### config.mk
export PLATFORM = ihp-sg13g2
export DESIGN_NAME = hazard_ctrl_flat
export DESIGN_NICKNAME = d
export VERILOG_FILES = /design/src/rtl/hazard_ctrl_pkg.sv /design/src/rtl/hazard_ctrl_if.sv /design/src/rtl/hazard_stall_counter.sv /design/src/rtl/hazard_ctrl.sv /design/src/flat_wrapper.sv
export SDC_FILE = /design/constraint.sdc
export NUM_CORES = 1
export LEC_CHECK = 0
export BUFFER_PORTS_ARGS = -buffer_cell sg13g2_buf_2
export CAP_MARGIN = 30
export CORE_AREA = 25 25 88 91
export CTS_CLUSTER_DIAMETER = 60
export DETAILED_ROUTE_END_ITERATION = 10
export DIE_AREA = 0 0 113 116
export PLACE_DENSITY = 0.5
export SETUP_SLACK_MARGIN = 0.3
export SYNTH_ARGS = -nofsm -noshare
export SYNTH_HDL_FRONTEND = slang
export SYNTH_SLANG_ARGS = --single-unit
### constraint.sdc
create_clock -name clk -period 2.27 [get_ports clk]
set_clock_uncertainty 0.05 [all_clocks]
set_input_delay 0.227 -clock clk [delete_from_list [all_inputs] [get_ports clk]]
set_output_delay 0.227 -clock clk [all_outputs]
set_load 0.01 [all_outputs]
### src/rtl/hazard_ctrl_pkg.sv
// Shared definitions for the hazard controller: FSM encoding, the
// hard-wired zero register and the width of the MDU stall counter.
package hazard_ctrl_pkg;

  typedef enum logic {
    RUN  = 1'b0,
    BUSY = 1'b1
  } state_t;

  // Register r0 never holds a live load result, so it can't cause a hazard.
  localparam int REG_ZERO = 0;

  // Wide enough for MDU_CYCLES-1 up to 14.
  localparam int CNT_BITS = 4;

endpackage

### src/rtl/hazard_ctrl_if.sv
// Bundle between the ID-stage datapath (master) and the hazard controller
// (slave): the decoded hazard sources in, and the pipeline controls out.
interface hazard_ctrl_if #(
  parameter int REG_BITS = 5
);

  logic [REG_BITS-1:0] id_rs;
  logic [REG_BITS-1:0] id_rt;
  logic                id_uses_rt;
  logic                idex_memRead;
  logic [REG_BITS-1:0] idex_rt;
  logic                branch_taken;
  logic                jump;
  logic                mdu_start;
  logic                pc_write;
  logic                ifid_write;
  logic                if_flush;
  logic                idex_bubble;
  logic                mdu_busy;

  modport master (
    output id_rs, id_rt, id_uses_rt, idex_memRead, idex_rt,
           branch_taken, jump, mdu_start,
    input  pc_write, ifid_write, if_flush, idex_bubble, mdu_busy
  );

  modport slave (
    input  id_rs, id_rt, id_uses_rt, idex_memRead, idex_rt,
           branch_taken, jump, mdu_start,
    output pc_write, ifid_write, if_flush, idex_bubble, mdu_busy
  );

endinterface

### src/rtl/hazard_stall_counter.sv
// Loadable down-counter timing how long the front end stays frozen
// behind a multi-cycle MDU operation.
module hazard_stall_counter
  import hazard_ctrl_pkg::*;
(
  input  logic                clk,
  input  logic                init,
  input  logic                load,
  input  logic [CNT_BITS-1:0] load_val,
  input  logic                dec,
  output logic                zero
);

  logic [CNT_BITS-1:0] cnt;

  // Load takes precedence over decrement; init clears the count at once.
  always_ff @(posedge clk or posedge init) begin
    if (init) begin
      cnt <= '0;
    end else if (load) begin
      cnt <= load_val;
    end else if (dec) begin
      cnt <= cnt - 1'b1;
    end
  end

  assign zero = (cnt == '0);

endmodule

### src/rtl/hazard_ctrl.sv
// Hazard controller in ID: load-use detection, fetch redirect flush and a
// fixed-length front-end freeze while the MDU runs. Outputs are purely
// combinational from state and current inputs.
module hazard_ctrl
  import hazard_ctrl_pkg::*;
#(
  parameter int MDU_CYCLES = 4,
  parameter int REG_BITS   = 5
) (
  input  logic           clk,
  input  logic           init,
  hazard_ctrl_if.slave   bus
);

  state_t              state;
  state_t              state_next;
  logic [REG_BITS-1:0] rs;
  logic [REG_BITS-1:0] rt;
  logic [REG_BITS-1:0] ex_rt;
  logic                lu;
  logic                redirect;
  logic                cnt_zero;
  logic                cnt_load;
  logic                cnt_dec;
  logic                pc_write;
  logic                ifid_write;
  logic                if_flush;
  logic                idex_bubble;

  assign rs       = bus.id_rs;
  assign rt       = bus.id_rt;
  assign ex_rt    = bus.idex_rt;
  assign redirect = bus.branch_taken | bus.jump;

  // A load in EX feeding a source of the ID instruction; rt only counts
  // when the instruction actually reads it.
  assign lu = bus.idex_memRead
              && (ex_rt != REG_BITS'(REG_ZERO))
              && ((ex_rt == rs) || (bus.id_uses_rt && (ex_rt == rt)));

  hazard_stall_counter u_cnt (
    .clk      (clk),
    .init     (init),
    .load     (cnt_load),
    .load_val (CNT_BITS'(MDU_CYCLES - 1)),
    .dec      (cnt_dec),
    .zero     (cnt_zero)
  );

  // State register; init drops straight back to RUN.
  always_ff @(posedge clk or posedge init) begin
    if (init) begin
      state <= RUN;
    end else begin
      state <= state_next;
    end
  end

  // Next state and output decode, priority BUSY > load-use > redirect > normal.
  always_comb begin
    state_next  = state;
    pc_write    = 1'b1;
    ifid_write  = 1'b1;
    if_flush    = 1'b0;
    idex_bubble = 1'b0;
    cnt_load    = 1'b0;
    cnt_dec     = 1'b0;
    if (init) begin
      // Hold PC, let IF/ID capture its cleared contents, bubble ID/EX.
      pc_write    = 1'b0;
      idex_bubble = 1'b1;
    end else begin
      case (state)
        BUSY: begin
          pc_write    = 1'b0;
          ifid_write  = 1'b0;
          idex_bubble = 1'b1;
          cnt_dec     = ~cnt_zero;
          if (cnt_zero) begin
            state_next = RUN;
          end
        end
        RUN: begin
          if (lu) begin
            // Redirects and MDU issue wait: IF/ID holds, so they reappear.
            pc_write    = 1'b0;
            ifid_write  = 1'b0;
            idex_bubble = 1'b1;
          end else begin
            if_flush = redirect;
            if (bus.mdu_start) begin
              cnt_load   = 1'b1;
              state_next = BUSY;
            end
          end
        end
        default: state_next = RUN;
      endcase
    end
  end

  assign bus.pc_write    = pc_write;
  assign bus.ifid_write  = ifid_write;
  assign bus.if_flush    = if_flush;
  assign bus.idex_bubble = idex_bubble;
  assign bus.mdu_busy    = (state == BUSY);

endmodule

### src/flat_wrapper.sv
// flat-port wrapper written by rule: the top's interface ports become plain ports
module hazard_ctrl_flat import hazard_ctrl_pkg::*;
#(
  parameter int MDU_CYCLES = 4,
  parameter int REG_BITS   = 5
)
  (clk, init, bus_id_rs, bus_id_rt, bus_id_uses_rt, bus_idex_memRead, bus_idex_rt, bus_branch_taken, bus_jump, bus_mdu_start, bus_pc_write, bus_ifid_write, bus_if_flush, bus_idex_bubble, bus_mdu_busy);
  hazard_ctrl_if #(.REG_BITS(REG_BITS)) bus_i ();
  input  logic clk;
  input  logic init;
  input wire logic [$bits(bus_i.id_rs)-1:0] bus_id_rs;
  input wire logic [$bits(bus_i.id_rt)-1:0] bus_id_rt;
  input wire logic [$bits(bus_i.id_uses_rt)-1:0] bus_id_uses_rt;
  input wire logic [$bits(bus_i.idex_memRead)-1:0] bus_idex_memRead;
  input wire logic [$bits(bus_i.idex_rt)-1:0] bus_idex_rt;
  input wire logic [$bits(bus_i.branch_taken)-1:0] bus_branch_taken;
  input wire logic [$bits(bus_i.jump)-1:0] bus_jump;
  input wire logic [$bits(bus_i.mdu_start)-1:0] bus_mdu_start;
  output wire logic [$bits(bus_i.pc_write)-1:0] bus_pc_write;
  output wire logic [$bits(bus_i.ifid_write)-1:0] bus_ifid_write;
  output wire logic [$bits(bus_i.if_flush)-1:0] bus_if_flush;
  output wire logic [$bits(bus_i.idex_bubble)-1:0] bus_idex_bubble;
  output wire logic [$bits(bus_i.mdu_busy)-1:0] bus_mdu_busy;
  assign bus_i.id_rs = bus_id_rs;
  assign bus_i.id_rt = bus_id_rt;
  assign bus_i.id_uses_rt = bus_id_uses_rt;
  assign bus_i.idex_memRead = bus_idex_memRead;
  assign bus_i.idex_rt = bus_idex_rt;
  assign bus_i.branch_taken = bus_branch_taken;
  assign bus_i.jump = bus_jump;
  assign bus_i.mdu_start = bus_mdu_start;
  assign bus_pc_write = bus_i.pc_write;
  assign bus_ifid_write = bus_i.ifid_write;
  assign bus_if_flush = bus_i.if_flush;
  assign bus_idex_bubble = bus_i.idex_bubble;
  assign bus_mdu_busy = bus_i.mdu_busy;
  hazard_ctrl #(.MDU_CYCLES(MDU_CYCLES), .REG_BITS(REG_BITS)) u_core (.clk(clk), .init(init), .bus(bus_i));
endmodule
==> flow_summary.yaml, run 1 <==
power_and_ir_drop:
  pwr-share-clk_pct: 14.7
  p_int_uw: 236.6
  powerDensity_mw_per_mm2: 326.5
  sequentialPowerShare_pct: 51.3
  p_sw_share_pct: 30.24
  power_uw: 339.4
  power.leakage_uw: 0.1851
  combPwrFrac_pct: 34.0
  worst_ir_drop_vdd_v: 0.002378
  p_sw_uw: 102.6
drt:
  highest_layer: "Metal4"
  wl_um: 2074
  drt_iter0_markers: 23
  wl_metal4_um: 15
  dr_total_vias: 454
  avgViaCountPerCell: 5.279
  route.metal3.wl_um: 1092
  drc: 0
  wl_metal2_um: 966
  ant_nets: 0
  dr.pass1.iters: 4
  wl_per_cell_um: 24.12
cells_and_area:
  diodes: 0
  nets: 109
  syn_to_final_growth_pct: 34.82
  final_area_sq_mm: 0.001040
  layout-drive-gt1-share_pct: 36.05
  utilization_pct: 25.93
grt:
  grt_max_degree: 8
  grt_pass1_vias: 520
  antenna_found_initial: 0
  grt_use_total_pct: 2.278
  grt_pass1_wl_um: 3153
  grt-ovfl-total: 0
synth:
  yosysMostFrequentCell: "o21ai_1"
  syn_area_sq_um: 771.1
  synthMuxAreaShare_pct: 0
  synth_top_area_cell: "dfrbpq_1"
  synth_area_per_cell_sq_um: 13.77
  ys.flop_type: "dfrbpq_1"
  synth_top_area_share_pct: 31.77
  synth_seq_cells: 5
  synth-xor-area-share_pct: 18.82
  seq_area_frac_synth_pct: 31.77
  synth_common_cells: "o21ai_1 (11), xor2_1 (9), nor2_1 (6)"
  synth_area_leaders: "dfrbpq_1 (32%), xor2_1 (17%), o21ai_1 (13%)"
  syn_inst: 56
  synth_nets: 78
  synth_compound_area_share_pct: 19.76
  synth_simple_gate_area_share_pct: 26.12
  synth_comb_area_leader: "simple AND/OR/NAND/NOR gates"
  synth_warnings: 1
  synth.distinct_cells: 17
floorplan:
  std_cell_rows: 17
  tapCellCount: 0
  die_w_um: 113
  initial_core_util_pct: 19.23
  die_area_sq_mm: 0.01311
  coreArea_sq_mm: 0.004010
  ios: 27
  dieHeight_um: 116
sta:
  post-route-min-period_ns: 1.432
  finalHoldWorstSlack_ns: 0.2461
  tightest_slew_ns: 0.2594
  setup_viol: 0
  slew_viol_final: 0
  drv_fanout: 0
  fmax_mhz: 698.1
  max_slew_margin_pct: 89.66
  min_period_over_period_pct: 63.10
  finalHoldViolations: 0
  rsz0062_at_grt: "false"
  setup_tns_ns: 0
worst_setup_path:
  critical_path_class: "in -> out"
  worstPathRequired_ns: 1.99
  start_kind: "input pin"
  critPathCaptureType: "primary output"
  crit_fanout: 5
  cp.arrival_ns: 1.16
clocking:
  cts_buffers: 3
  holdBufCountCts: 0
  cts.repair.resized: 0
  clk_latency_ns: 0.14
  htree_levels: 1
  tritoncts: "built"
  clkTransAtPathRegs_ns: 0.03
  postCtsSetupRepairBufs: 0
  root_buffer: "buf_2"
  cts_buffer_depth: 2
  cts.sink_count: 5
hold_path:
  holdCritPathClass: "in -> reg"
placed_design:
  place_congestion: 0.5518
  postPlaceCellArea_sq_mm: 0.001007
  dpl.hpwl_um: 1828
  portBuffers: 26
flow_run:
  cap_violations: 0
status:
  status: "complete, no violations"
-- cell usage in the layout, fill, tap and decap left out, types with 2 or more instances in the layout --
master,netlist,routed
or4_1,2,2
xor2_1,9,9
and2_1,3,3
inv_1,5,6
o21ai_1,11,11
buf_2,0,29
a21oi_1,3,3
dfrbpq_1,5,5
or2_1,2,2
nor2_1,6,6
nor3_1,3,3
-- cell families after synthesis --
logic type,after synthesis
XOR/XNOR,10
AO/OA/AOI/OAI,16
flip-flops,5
buffers and inverters,5
AND/OR/NAND/NOR,20
-- worst max-delay path, stage by stage --
cell and delay (ns):
buf_2 0.08, xor2_1 0.11, nor4_2 0.14, a22oi_1 0.16
o21ai_1 0.25, nor2_1 0.09, buf_2 0.10
-- sequential cells by signal, summed over array words and instances (netlist names) --
register             flops
u_core.bus.mdu_busy      1
u_core.u_cnt.cnt         4
-- power groups by stage --
stage / clock network, uW / registers (uW) / logic (uW)
after floorplan: 0 / 172 / 66.2
after detailed placement: 0 / 176 / 116
after global routing: 59.3 / 178 / 129
after global placement: 0 / 176 / 116
final: 49.7 / 174 / 115
after CTS: 52.7 / 174 / 117
-- worst paths after layout --
kind                                                      start  slack, ns                              end  cells past startpoint
worst min register to register  u_core.u_cnt.cnt[2]$_DFFE_PP0P_       0.28  u_core.u_cnt.cnt[2]$_DFFE_PP0P_                      2
max in group asynchronous                                  init       1.74  u_core.u_cnt.cnt[0]$_DFFE_PP0P_                      2
min in group asynchronous                                  init       0.40  u_core.bus.mdu_busy$_DFFE_PP0N_                      2
worst max register to register  u_core.bus.mdu_busy$_DFFE_PP0N_       1.22  u_core.u_cnt.cnt[2]$_DFFE_PP0P_                      4
worst max-delay path                             bus_idex_rt[2]       0.84                     bus_if_flush                      7
worst min-delay path                              bus_mdu_start       0.25  u_core.u_cnt.cnt[0]$_DFFE_PP0P_                      3
-- final cells by class --
| class | count | area (sq um) |
|---|---|---|
| Sequential cell | 5 | 244.9 |
| Fill cell | 301 | 2970 |
| Clock buffer | 3 | 27.22 |
| Multi-Input combinational cell | 46 | 499.0 |
| Clock inverter | 1 | 5.443 |
| Inverter | 5 | 27.22 |
| Timing Repair Buffer | 26 | 235.9 |
-- per-stage QoR --
| step | cells | worst slack, ns |
|---|---|---|
| after detailed placement | 82 | 0.8367 |
| after global routing | 86 | 0.7582 |
| final | 86 | 0.8376 |
| after floorplan | 56 | 1.023 |
| after global placement | 82 | 0.8716 |
| after CTS | 86 | 0.8318 |
-- layer usage --
layer / global-route usage (%) / vias to the layer above
Metal2: 4.923 / 193
Metal4: 0 / 0
Metal3: 4.227 / 4
Metal1: - / 257
Metal5: 0 / -
Power figures use the tool's default switching activity.
==> run 2: changes to the inputs <==
- clock period: 2.27 -> 1.45 ns (I/O delays scaled with it)
==> flow_summary.yaml, run 2 (same netlist as run 1, synthesis figures left out) <==
sta:
  slew_viol_final: 0
  fmax_mhz: 900.5
  setup_viol: 0
  tightest_slew_ns: 0.2031
  post-route-min-period_ns: 1.111
  rsz0062_at_grt: "true"
  finalHoldViolations: 0
  drv_fanout: 0
  min_period_over_period_pct: 76.59
  setup_tns_ns: 0
  max_slew_margin_pct: 91.90
drt:
  wl_per_cell_um: 23.23
  dr_total_vias: 476
  avgViaCountPerCell: 5.174
  dr.pass1.iters: 3
  drc: 0
  drt_iter0_markers: 12
  ant_nets: 0
  wl_um: 2137
placed_design:
  place_congestion: 0.5517
  dp_cells: 82
  dpl.hpwl_um: 1803
  portBuffers: 26
worst_setup_path:
  critPathCaptureType: "primary output"
  crit_fanout: 3
  worstPathRequired_ns: 1.25
  critical_path_class: "in -> out"
  r2r_end: "u_core.u_cnt.cnt[2]$_DFFE_PP0P_"
  start_kind: "input pin"
  rrSetupSlack_ns: 0.41
  cp.arrival_ns: 0.92
  r2r_cells: 4
  r2r_start: "u_core.bus.mdu_busy$_DFFE_PP0N_"
clocking:
  cts.sink_count: 5
  tritoncts: "built"
  holdBufCountCts: 0
  clk_latency_ns: 0.14
  htree_levels: 1
  cts_buffer_depth: 2
  clkTransAtPathRegs_ns: 0.04
  root_buffer: "buf_2"
  cts_buffers: 3
grt:
  grt-ovfl-total: 0
  grt_pass1_vias: 526
  grt_pass1_wl_um: 3153
  antenna_found_initial: 0
  grt_max_degree: 8
  grt_use_total_pct: 2.294
cells_and_area:
  largest_reg_flops: 4
  largest_register: "u_core.u_cnt.cnt"
  diodes: 0
  fillCellCount: 284
  syn_to_final_growth_pct: 48.47
  final_common_cell: "buf_2"
  layout-drive-gt1-share_pct: 39.13
  layout_common_cells: "buf_2 (30), o21ai_1 (11), xor2_1 (9)"
  nets: 115
  final-instance-count-excl-fill: 92
floorplan:
  dieHeight_um: 116
  initial_core_util_pct: 19.23
  die_area_sq_mm: 0.01311
  tapCellCount: 0
  die_w_um: 113
  ios: 27
  coreArea_sq_mm: 0.004010
  std_cell_rows: 17
hold_path:
  min_to: "u_core.u_cnt.cnt[0]$_DFFE_PP0P_"
  hold_path_depth: 3
  holdCritStartpoint: "bus_mdu_start"
  holdCritPathClass: "in -> reg"
power_and_ir_drop:
  combPwrFrac_pct: 36.2
  worst_ir_drop_vdd_v: 0.001875
  powerDensity_mw_per_mm2: 481.7
  pwr-share-clk_pct: 14.1
  p_sw_share_pct: 29.94
  sequentialPowerShare_pct: 49.7
  power.leakage_uw: 0.1839
  p_sw_uw: 165.1
  p_int_uw: 386.2
status:
  status: "complete, no violations"
flow_run:
  cap_violations: 0
## run 2: cell type report
cell class / count / area [sq um] / share of cell area (%)
inverter: 5 / 29.03 / 2.536
clock inverter: 1 / 5.443 / 0.4754
sequential: 5 / 244.9 / 21.39
timing repair buffer: 32 / 335.7 / 29.32
clock buffer: 3 / 27.22 / 2.377
multi-input combinational: 46 / 502.6 / 43.90
## run 2: power groups by stage
stage               Sequential (uW)  Combinational [uW]  Clock, uW
floorplan                       270                 104          0
global placement                275                 182          0
detailed placement              275                 181          0
CTS                             273                 189       80.9
global route                    279                 221       89.4
finish                          274                 200       77.8
## run 2: how the worst max path moves through the flow
stage,cells after the start,endpoint,start,slack [ns]
after floorplan,5,bus_if_flush,bus_idex_rt[0],0.37
after global placement,7,bus_if_flush,bus_idex_rt[0],0.22
after detailed placement,7,bus_if_flush,bus_idex_rt[0],0.18
after CTS,8,bus_pc_write,bus_idex_rt[0],0.33
after global routing,8,bus_if_flush,bus_idex_rt[1],0.28
final,8,bus_pc_write,bus_idex_rt[1],0.34
## run 2: through the flow
| step | utilization, % | total power, uW | area [sq um] | hold WS, ns | setup WS, ns |
|---|---|---|---|---|---|
| CTS | 26.83 | 543.2 | 1076 | 0.1673 | 0.3323 |
| floorplan | - | 373.4 | 771.1 | 0.2016 | 0.3666 |
| global placement | 25.11 | 456.9 | 1007 | 0.2740 | 0.2157 |
| finish | 28.55 | 551.5 | 1145 | 0.1643 | 0.3395 |
| detailed placement | 25.11 | 456.4 | 1007 | 0.2761 | 0.1781 |
| global route | 28.55 | 589.5 | 1145 | 0.1747 | 0.2800 |
## run 2: what timing repair did
item / CTS / global route
setup buffers: 5 / 1
gates resized for setup: 0 / 8
cloned: 0 / 0
setup endpoints to repair: 3 / 3
pin swaps: 3 / 7
## run 2: routing by layer
| layer | vias up | wire (um) | part of all wire [%] | GRT usage [%] |
|---|---|---|---|---|
| Metal1 | 269 | - | - | - |
| Metal2 | 205 | 1022 | 48 | 4.747 |
| Metal3 | 2 | 1110 | 52 | 4.423 |
| Metal4 | 0 | 5 | 0.23 | 0 |
| Metal5 | - | 0 | 0 | 0 |
## run 2: critical path, cell delays in order
cell and delay (ns):
buf_16 0.06, xor2_1 0.11, nor4_2 0.15, a22oi_1 0.10, o21ai_1 0.13, buf_2 0.12, inv_2 0.03, buf_2 0.08
==> run 3: changes to the inputs <==
- PLACE_DENSITY: 0.5 -> 0.52
- clock period: 1.45 -> 0.95 ns (I/O delays scaled with it)
==> flow_summary.yaml, run 3 (same netlist as run 1, synthesis figures left out) <==
clocking:
  clk_latency_ns: 0.14
  cts_buffer_depth: 2
  cts.sink_count: 5
  clkTransAtPathRegs_ns: 0.04
  cts_buffers: 3
  root_buffer: "buf_2"
  htree_levels: 1
  tritoncts: "built"
worst_setup_path:
  crit_fanout: 4
  critical_path_class: "in -> out"
  start_kind: "input pin"
  r2r_cells: 5
  cp.arrival_ns: 0.86
  worstPathRequired_ns: 0.81
  critPathCaptureType: "primary output"
power_and_ir_drop:
  power.leakage_uw: 0.1775
  pwr-share-clk_pct: 11.9
  powerDensity_mw_per_mm2: 752.7
  worst_ir_drop_vdd_v: 0.003120
  p_sw_uw: 284.0
  combPwrFrac_pct: 47.9
  p_int_uw: 714.2
  p_sw_share_pct: 28.45
  sequentialPowerShare_pct: 40.1
  power_uw: 998.4
placed_design:
  pre_cts_ws_ns: -0.1141
  place_congestion: 0.5492
  dpl.hpwl_um: 1936
  portBuffers: 26
drt:
  wl_um: 2470
  ant_nets: 0
  dr_total_vias: 509
  dr.pass1.iters: 2
  drc: 0
  wl_per_cell_um: 24.70
  drt_iter0_markers: 12
  avgViaCountPerCell: 5.090
flow_run:
  cap_violations: 0
grt:
  grt_pass1_vias: 556
  grt-ovfl-total: 0
  grt_use_total_pct: 2.646
  grt_max_degree: 8
  grt_pass1_wl_um: 3607
  antenna_found_initial: 0
floorplan:
  dieHeight_um: 116
  coreArea_sq_mm: 0.004010
  die_area_sq_mm: 0.01311
  ios: 27
  initial_core_util_pct: 19.23
  tapCellCount: 0
  die_w_um: 113
  std_cell_rows: 17
cells_and_area:
  fillCellCount: 270
  largest_register: "u_core.u_cnt.cnt"
  layout_common_cells: "buf_2 (29), o21ai_1 (11), xor2_1 (9), buf_1 (8), inv_1 (6)"
  syn_to_final_growth_pct: 72.00
  layout-drive-gt1-share_pct: 42.00
  largest_reg_flops: 4
  diodes: 0
  final_common_cell: "buf_2"
  nets: 123
hold_path:
  holdCritPathClass: "in -> reg"
  hold_path_depth: 3
sta:
  rsz0062_at_grt: "true"
  setup_viol: 6
  min_period_over_period_pct: 105.5
  fin_ws_ns: -0.05210
  slew_viol_final: 0
  finalHoldViolations: 0
  drv_fanout: 0
  fmax_mhz: 997.9
  tightest_slew_ns: 0.2070
  max_slew_margin_pct: 91.74
  post-route-min-period_ns: 1.002
status:
  status: "complete, but fails checks"
  violations: "setup timing"
==> run 3: routing by layer <==
metal   vias up  part of all wire (%)  GRT usage (%)  routed length, um
Metal1      285                     -              -                  -
Metal2      220                    50          5.837               1231
Metal3        4                    50          4.815               1226
Metal4        0                  0.49              0                 12
Metal5        -                     0              0                  0
==> run 3: metrics by stage <==
stage | utilization (%) | instances | TNS (ns) | hold slack (ns) | cell area [sq um]
after floorplan | - | 56 | -0.09878 | 0.1516 | 776.6
after global placement | 26.56 | 89 | -0.4178 | 0.2636 | 1065
after detailed placement | 26.56 | 89 | -0.5647 | 0.2714 | 1065
after CTS | 31.86 | 98 | -0.1956 | 0.1171 | 1277
after global routing | 33.08 | 100 | -0.6048 | 0.1207 | 1326
final | 33.08 | 100 | -0.2022 | 0.1170 | 1326
==> run 3: final cells by class <==
cell class	instances	area [sq um]	area share (%)
Sequential cell	5	246.8	18.60
Multi-Input combinational cell	46	518.9	39.12
Inverter	5	27.22	2.052
Clock inverter	1	5.443	0.4104
Clock buffer	3	27.22	2.052
Timing Repair Buffer	40	500.8	37.76
==> run 3: repair_timing <==
action / CTS / global route
hold buffers: 0 / 0
gates cloned: 0 / 0
resized for setup: 14 / 3
setup buffers: 5 / 2
pin swaps: 11 / 8
setup endpoints to repair: 10 / 10
==> run 3: final timing paths <==
check / start / end / slack (ns)
setup / recovery: bus_idex_rt[1] / bus_if_flush / -0.05
hold / removal: bus_mdu_start / u_core.u_cnt.cnt[0]$_DFFE_PP0P_ / 0.12
setup reg to reg: u_core.u_cnt.cnt[2]$_DFFE_PP0P_ / u_core.u_cnt.cnt[1]$_DFFE_PP0P_ / 0.05
hold reg to reg: u_core.u_cnt.cnt[2]$_DFFE_PP0P_ / u_core.u_cnt.cnt[2]$_DFFE_PP0P_ / 0.28
max in group asynchronous: init / u_core.u_cnt.cnt[1]$_DFFE_PP0P_ / 0.55
min in group asynchronous: init / u_core.u_cnt.cnt[0]$_DFFE_PP0P_ / 0.27
==> run 3: critical path, cell delays in order <==
cell and delay (ns):
buf_16 0.06, xor2_1 0.11, nor4_2 0.14, a22oi_1 0.10, o21ai_1 0.19, nor2_1 0.07, buf_2 0.09
==> run 3: power by group through the flow <==
stage                     Sequential (uW)  Combinational, uW  Clock, uW
after floorplan                       416                165          0
after global routing                  406                528        133
after global placement                403                330          0
after detailed placement              404                339          0
final                                 401                479        119
after CTS                             401                456        122
